### src/rtl/match_position_encoder_pkg.sv
// match_position_encoder_pkg: shared state type and default geometry for the match position encoder.
package match_position_encoder_pkg;
  typedef enum logic {IDLE, SCAN} state_t;
  localparam int WORD_W_DEF = 16;
  localparam int POS_W = $clog2(WORD_W_DEF);
endpackage

### src/rtl/match_position_encoder_msb_find.sv
// msb_find: highest set bit index, any-bit and exactly-one-bit detection of a vector.
module msb_find #(
  parameter int W = 16
) (
  input  logic [W-1:0]         vec,
  output logic [$clog2(W)-1:0] idx,
  output logic                 any,
  output logic                 onehot
);
  localparam int IW = $clog2(W);
  always_comb begin
    idx = '0;
    for (int i = 0; i < W; i++) idx = vec[i] ? IW'(i) : idx;
  end
  assign any = |vec;
  assign onehot = any && ~|(vec & (vec - W'(1)));
endmodule

### src/rtl/match_position_encoder.sv
// match_position_encoder: serialises the set bits of a detect-flag word into positions, MSB first.
module match_position_encoder
  import match_position_encoder_pkg::*;
#(
  parameter int WORD_W = WORD_W_DEF,
  parameter int CNT_W  = 16
) (
  input  logic                      clk,
  input  logic                      reset,
  input  logic [WORD_W-1:0]         word_in,
  input  logic                      word_valid,
  output logic                      word_ready,
  output logic [$clog2(WORD_W)-1:0] pos_out,
  output logic                      pos_valid,
  input  logic                      pos_ready,
  output logic                      pos_last,
  output logic                      empty_word,
  output logic [$clog2(WORD_W):0]   match_count,
  output logic [CNT_W-1:0]          total_count,
  input  logic                      clr_total
);
  localparam int PW = $clog2(WORD_W);
  state_t            r_state;
  logic [WORD_W-1:0] r_shadow;
  logic [PW:0]       r_match_count;
  logic [PW:0]       w_pop;
  logic [CNT_W-1:0]  r_total;
  logic              r_empty;
  logic [PW-1:0]     w_idx;
  logic              w_any;
  logic              w_onehot;
  logic              w_accept;
  logic              w_take;
  msb_find #(.W(WORD_W)) u_msb (
    .vec    (r_shadow),
    .idx    (w_idx),
    .any    (w_any),
    .onehot (w_onehot)
  );
  always_comb begin
    w_pop = '0;
    for (int i = 0; i < WORD_W; i++) w_pop = w_pop + (PW + 1)'(word_in[i]);
  end
  assign word_ready  = (r_state == IDLE);
  assign pos_valid   = (r_state == SCAN) && w_any;
  assign pos_out     = w_idx;
  assign pos_last    = w_onehot;
  assign empty_word  = r_empty;
  assign match_count = r_match_count;
  assign total_count = r_total;
  assign w_accept    = word_valid && word_ready;
  assign w_take      = pos_valid && pos_ready;
  always_ff @(posedge clk) begin
    if (reset) begin
      r_state       <= IDLE;
      r_shadow      <= '0;
      r_match_count <= '0;
      r_total       <= '0;
      r_empty       <= 1'b0;
    end else begin
      r_empty <= w_accept && ~|word_in;
      if (clr_total) r_total <= '0;
      else if (w_take && ~&r_total) r_total <= r_total + CNT_W'(1);
      if (w_accept) begin
        r_shadow      <= word_in;
        r_match_count <= w_pop;
        r_state       <= |word_in ? SCAN : IDLE;
      end else if (w_take) begin
        // a held position leaves the shadow untouched, so pos_out stays stable
        r_shadow <= r_shadow & ~(WORD_W'(1) << w_idx);
        r_state  <= w_onehot ? IDLE : SCAN;
      end
    end
  end
endmodule

### config.mk
export PLATFORM = asap7
export DESIGN_NAME = match_position_encoder
export DESIGN_NICKNAME = d
export VERILOG_FILES = /design/src/rtl/match_position_encoder_pkg.sv /design/src/rtl/match_position_encoder_msb_find.sv /design/src/rtl/match_position_encoder.sv
export SDC_FILE = /design/constraint.sdc
export NUM_CORES = 1
export LEC_CHECK = 0
export ABC_AREA = 0
export BUFFER_PORTS_ARGS = -buffer_cell BUFx3_ASAP7_75t_R
export CAP_MARGIN = 15
export CORE_UTILIZATION = 40
export CORNER = BC
export DETAILED_ROUTE_END_ITERATION = 16
export HOLD_SLACK_MARGIN = 10.0
export PLACE_DENSITY_LB_ADDON = 0.2
export SLEW_MARGIN = 0
export SYNTH_ARGS = -nofsm -noshare
export SYNTH_HDL_FRONTEND = slang
export SYNTH_SLANG_ARGS = --single-unit
### constraint.sdc
# times in ps, capacitances in fF
create_clock -name clk -period 620 [get_ports clk]
set_input_delay 124 -clock clk [delete_from_list [all_inputs] [get_ports clk]]
set_output_delay 124 -clock clk [all_outputs]
set_load 2 [all_outputs]
# ---- Word level (Yosys, flattened, before mapping)
# Index checks and enable logic that the tools add are counted.
dict set report word_totals {
  reg_bits 39
  latch_bits 0
  ram_bits 0
  rom_bits 0
  in_bits 21
  memories 0
}
dict set report op_classes {
  addsub 17
  mul 0
  n_div 0
  order_cmp 0
  eq_ne 0
  shift 1
  mux 21
  n_bitwise 4
  n_reduce_logical 15
}
# operator count
set op_table {}
lappend op_table {{2-to-1 mux 4 bit} 14}
lappend op_table {{adder 5 x 1 -> 5 bit} 11}
lappend op_table {{OR reduction 16 bit} 3}
lappend op_table {{bitwise AND 16 bit} 2}
lappend op_table {{2-to-1 mux 16 bit} 2}
lappend op_table {{adder 16 x 1 -> 16 bit (second input constant)} 1}
lappend op_table {{NOT 16 bit} 1}
lappend op_table {{AND reduction 16 bit} 1}
lappend op_table {{left shift 1 x 4 -> 16 bit (first input constant)} 1}
lappend op_table {{subtractor 16 x 1 -> 16 bit (second input constant)} 1}
lappend op_table {{logical AND 1 bit} 6}
lappend op_table {{adder 4 x 1 -> 5 bit} 1}
lappend op_table {{2-to-1 mux 1 bit} 5}
lappend op_table {{adder 3 x 1 -> 4 bit} 1}
lappend op_table {{adder 2 x 1 -> 3 bit} 1}
lappend op_table {{logical NOT 1 bit} 3}
lappend op_table {{adder 1 x 1 -> 2 bit} 1}
lappend op_table {{nonzero test 2 bit} 1}
lappend op_table {{OR reduction 2 bit} 1}
lappend op_table {{NOT 1 bit} 1}

# ---- Logic depth before layout (Yosys ltp)
dict set report logic_depth {
  depth_word 20
  mapped_depth 13
}

# ---- Hierarchy
# From an unflattened synthesis, not the netlist that was laid out.
dict set report unflattened {
  hier_cells 345
  area_unflattened_um2 39.847
}
# module n_inst cells_per_inst area_per_inst_um2 seq_area_each_um2
set modules_own_cells {}
lappend modules_own_cells {match_position_encoder 1 296 34.948 11.372}
lappend modules_own_cells {msb_find 1 49 4.899 0.000}

# ---- Worst setup path before layout
# OpenSTA, ideal clock, no wires.
dict set report synth_timing {
  kind {input-to-reg}
  from {input word_in[1]}
  to {register r_match_count[2], in the netlist match_count[2]}
  arrival_time_ps 453.4
  t_required_ps 609.9
  path_slack_ps 156.5
  cell_stages 11
  n_path_buf 0
  cell_sequence {FAx1 > FAx1 > INVx1 > FAx1 > INVx1 > FAx1 > AND2x2 > FAx1 > FAx1 > OR2x2 > OA211x2}
}
dict set report synth_via {
  elab_chain_len 15
}
# item line
set synth_rtl {}
lappend synth_rtl {{start: declaration} match_position_encoder.sv:10} ;# input logic [WORD_W-1:0] word_in,
lappend synth_rtl {{adder 1 x 1 -> 2 bit} match_position_encoder.sv:42} ;# for (int i = 0; i < WORD_W; i++) w_pop = w_pop + (PW + 1)'(word_in[i]);
lappend synth_rtl {{adder 2 x 1 -> 3 bit} match_position_encoder.sv:42}
lappend synth_rtl {{adder 3 x 1 -> 4 bit} match_position_encoder.sv:42}
lappend synth_rtl {{adder 4 x 1 -> 5 bit} match_position_encoder.sv:42}
lappend synth_rtl {{adder 5 x 1 -> 5 bit (11 in a row)} match_position_encoder.sv:42}
lappend synth_rtl {{named net w_pop[2]} match_position_encoder.sv:26} ;# logic [PW:0] w_pop;
lappend synth_rtl {{end signal: assignment} match_position_encoder.sv:66} ;# r_match_count <= w_pop;
lappend synth_rtl {{end: declaration} match_position_encoder.sv:25} ;# logic [PW:0] r_match_count;
# The timed path passes the listed nets, and every way through them passes these cells.
# A chain may end at the register's enable or synchronous reset.

# ---- Worst setup path after layout
# Ends and elaborated chain as after synthesis.

==> metrics <==
Clock Latency Late Sink=41 ps; grt ovf=0; Ys Warns=1; Synth top cells by count=60 x INVx1, 39 x DFFHQNx1, 20 x OA211x2, 18 x AO21x1, 18 x NOR2x1; Tightest Pin Transition=75.9 ps; DIE HEIGHT=11.7 µm; vias in the first global route=2799; Post-CTS Hold Buffers=0; Most Frequent Cell on Critical Path=FAx1; Final Max Slew Viols=0; FF-to-FF path depth=6; worst-case clock buffer depth=2; syn nets=355; fraction of layout cells with a size suffix above 1=0.356; hold crit path type=flip-flop to flip-flop; Avg Inst Size Synth=0.117 µm²; critical path launch point type=input port; # setup viols final=0; most frequent cell after synthesis=INVx1; Reg clk slew, reported paths=30 ps; final setup TNS=0 ps; Netlist cell types=34; WL/cell=1.87 µm; Final GP Congestion=0.561; Fill cells=506; Lkg Pwr=28.3 nW; Yosys top cell area share=0.299; Die Area=138 µm²; drt first pass iters=3; Critical Path, Cell by Cell=BUFx3 > FAx1 > FAx1 > INVx1 > FAx1 > INVx1 > FAx1 > AND2x2 > FAx1 > FAx1 > OR2x2 > OA211x2; fmax=2.22 GHz; hold depth=1; drt drc=0; Vias/cell=6.75; FF+latch area=11.4 µm²; H-tree levels=2; post_cts resized=0; post-route insts no fill=435; Arrival @ worst endpoint=483 ps; IO Pins=50; placed cells=427; PwrDens=7070 nW/µm²; synth-to-layout area growth=15.2%; HPWL Detailed=650 µm; Starting Density=0.416; Die X=11.7 µm; number of synthesized register bits=39; sequential fraction of the synthesis area=0.299; minimum clock period=451 ps; outcome=finished, final reports clean; Hold EP=total_count[8]; Critical Path RT=651 ps; min-delay src=total_count[8]; final wirelength=815 µm; RSZ-0062 raised after global routing=false; reg2reg start=r_shadow[12]; Sink Count=39; setup bufs post-CTS=0; Final period util=0.728; count of input and output buffers=49; DR iter-0 viols=76; multi-input logic area=22.7 µm²; final antenna diode count=0; row count=35; slowest CP cell=FAx1; Hold WS=40.5 ps; cells after synthesis=324; CTS tree=built; via count=2938; Max-cap violations=0; critical path class=input port to flip-flop; Synth Cell Area=38.0 µm²; Detail Route Antenna Nets=0; r2r setup slk=356 ps; Final Skew=4.90 ps; endpoint class of the critical path=flip-flop; Worst Path Max Fanout=4; layout net count=395; Async SR Flop Fraction=0; CTS Buf Count=5; max incr delay on CP=59 ps; largest area contributor in the netlist=DFFHQNx1; Slew HR=0.763; core area=91.3 µm²; GRT Total Usage=0.0745; reg-to-reg endpoint=r_shadow[1]; root buf cell=BUFx2; VDD IR-drop max=1790 µV; pin count of the biggest net entering global routing=19; top cells by area, synth=DFFHQNx1 30%, INVx1 6.9%, OA211x2 6.1%; most common flop cell mapped by yosys=DFFHQNx1; Final Hold Vio Count=0; first-pass GRT wire length=1.34 mm
routing by layer:
layer / global-route usage / vias up / share of wire / wire (µm)
M2: 0.169 / 1554 / 0.38 / 310
M4: 0.0222 / 44 / 0.086 / 70
M6: 0 / 0 / 0 / 0
M1: - / 1164 / - / -
M3: 0.148 / 176 / 0.48 / 395
M7: 0 / - / 0 / 0
M5: 0.0251 / 0 / 0.048 / 39
how the worst max path moves through the flow:
stage,start,end,slack (ps),cells past startpoint
after global placement,word_in[1],match_count[2],128,12
final,word_in[1],match_count[2],169,12
after global routing,word_in[1],match_count[2],155,12
after floorplan,word_in[1],match_count[2],157,11
after CTS,word_in[1],match_count[2],169,12
after detailed placement,word_in[1],match_count[2],121,12
cell families (layout without fill, tap and decap cells):
family,Yosys count,after routing,share of synthesized area
simple gates,110,110,0.268
compound gates,78,78,0.230
buf+inv,76,117,0.104
fa+ha+maj,13,13,0.0641
xor+xnor,8,8,0.0338
flops,39,39,0.299
per-stage QoR:
step / power (mW) / utilization / cell area (µm²) / worst slack, ps
3_5_place_dp: 0.254 / 0.471 / 43.0 / 121
4_1_cts: 0.311 / 0.479 / 43.8 / 169
3_3_place_gp: 0.253 / 0.471 / 43.0 / 128
2_1_floorplan: 0.230 / - / 38.0 / 157
6_report: 0.309 / 0.479 / 43.8 / 169
5_1_grt: 0.320 / 0.479 / 43.8 / 155
cell type report:
class,instances,area share
flip-flops and latches,39,0.260
inverters,60,0.0600
clock buffers,7,0.0163
well taps,70,0.0466
multi-input cells,209,0.518
repair buffers,49,0.0979
clock inverters,1,0.00167
critical path: cells and delay by family:
| family | cells | cell delay (ps) |
|---|---|---|
| adder cells (fa/ha/maj) | 6 | 253 |
| AO/OA/AOI/OAI | 1 | 19 |
| AND/OR/NAND/NOR | 2 | 45 |
| buffers and inverters | 3 | 40 |
cell usage in the layout, fill, tap and decap left out, types with 2 or more instances in the layout:
cell type,n
INVx1,60
NAND2x1,16
DFFHQNx1,39
AOI21x1,3
OA211x2,20
OR2x2,6
AND3x2,2
OR3x1,14
AND4x1,8
AO21x1,18
OR5x1,3
AND3x1,15
AND2x2,14
OA21x2,11
XOR2x2,2
XNOR2x2,6
FAx1,10
AO32x1,10
OR4x1,8
BUFx2,5
MAJx2,3
OAI21x1,11
NOR2x1,18
AND4x2,2
NAND2x2,2
BUFx3,49
power by group:
part / switching (mW) / leakage [nW] / internal (mW)
combinational: 0.0687 / 21.4 / 0.0680
clock: 0.0330 / 0.582 / 0.0266
sequential: 0.00905 / 6.38 / 0.104
total: 0.111 / 28.3 / 0.198
flip-flops by register name (all words and copies together) (netlist names):
name         count
match_count      5
r_state          1
empty_word       1
total_count     16
r_shadow        16
Note: power is estimated with default switching activity, not from simulation.
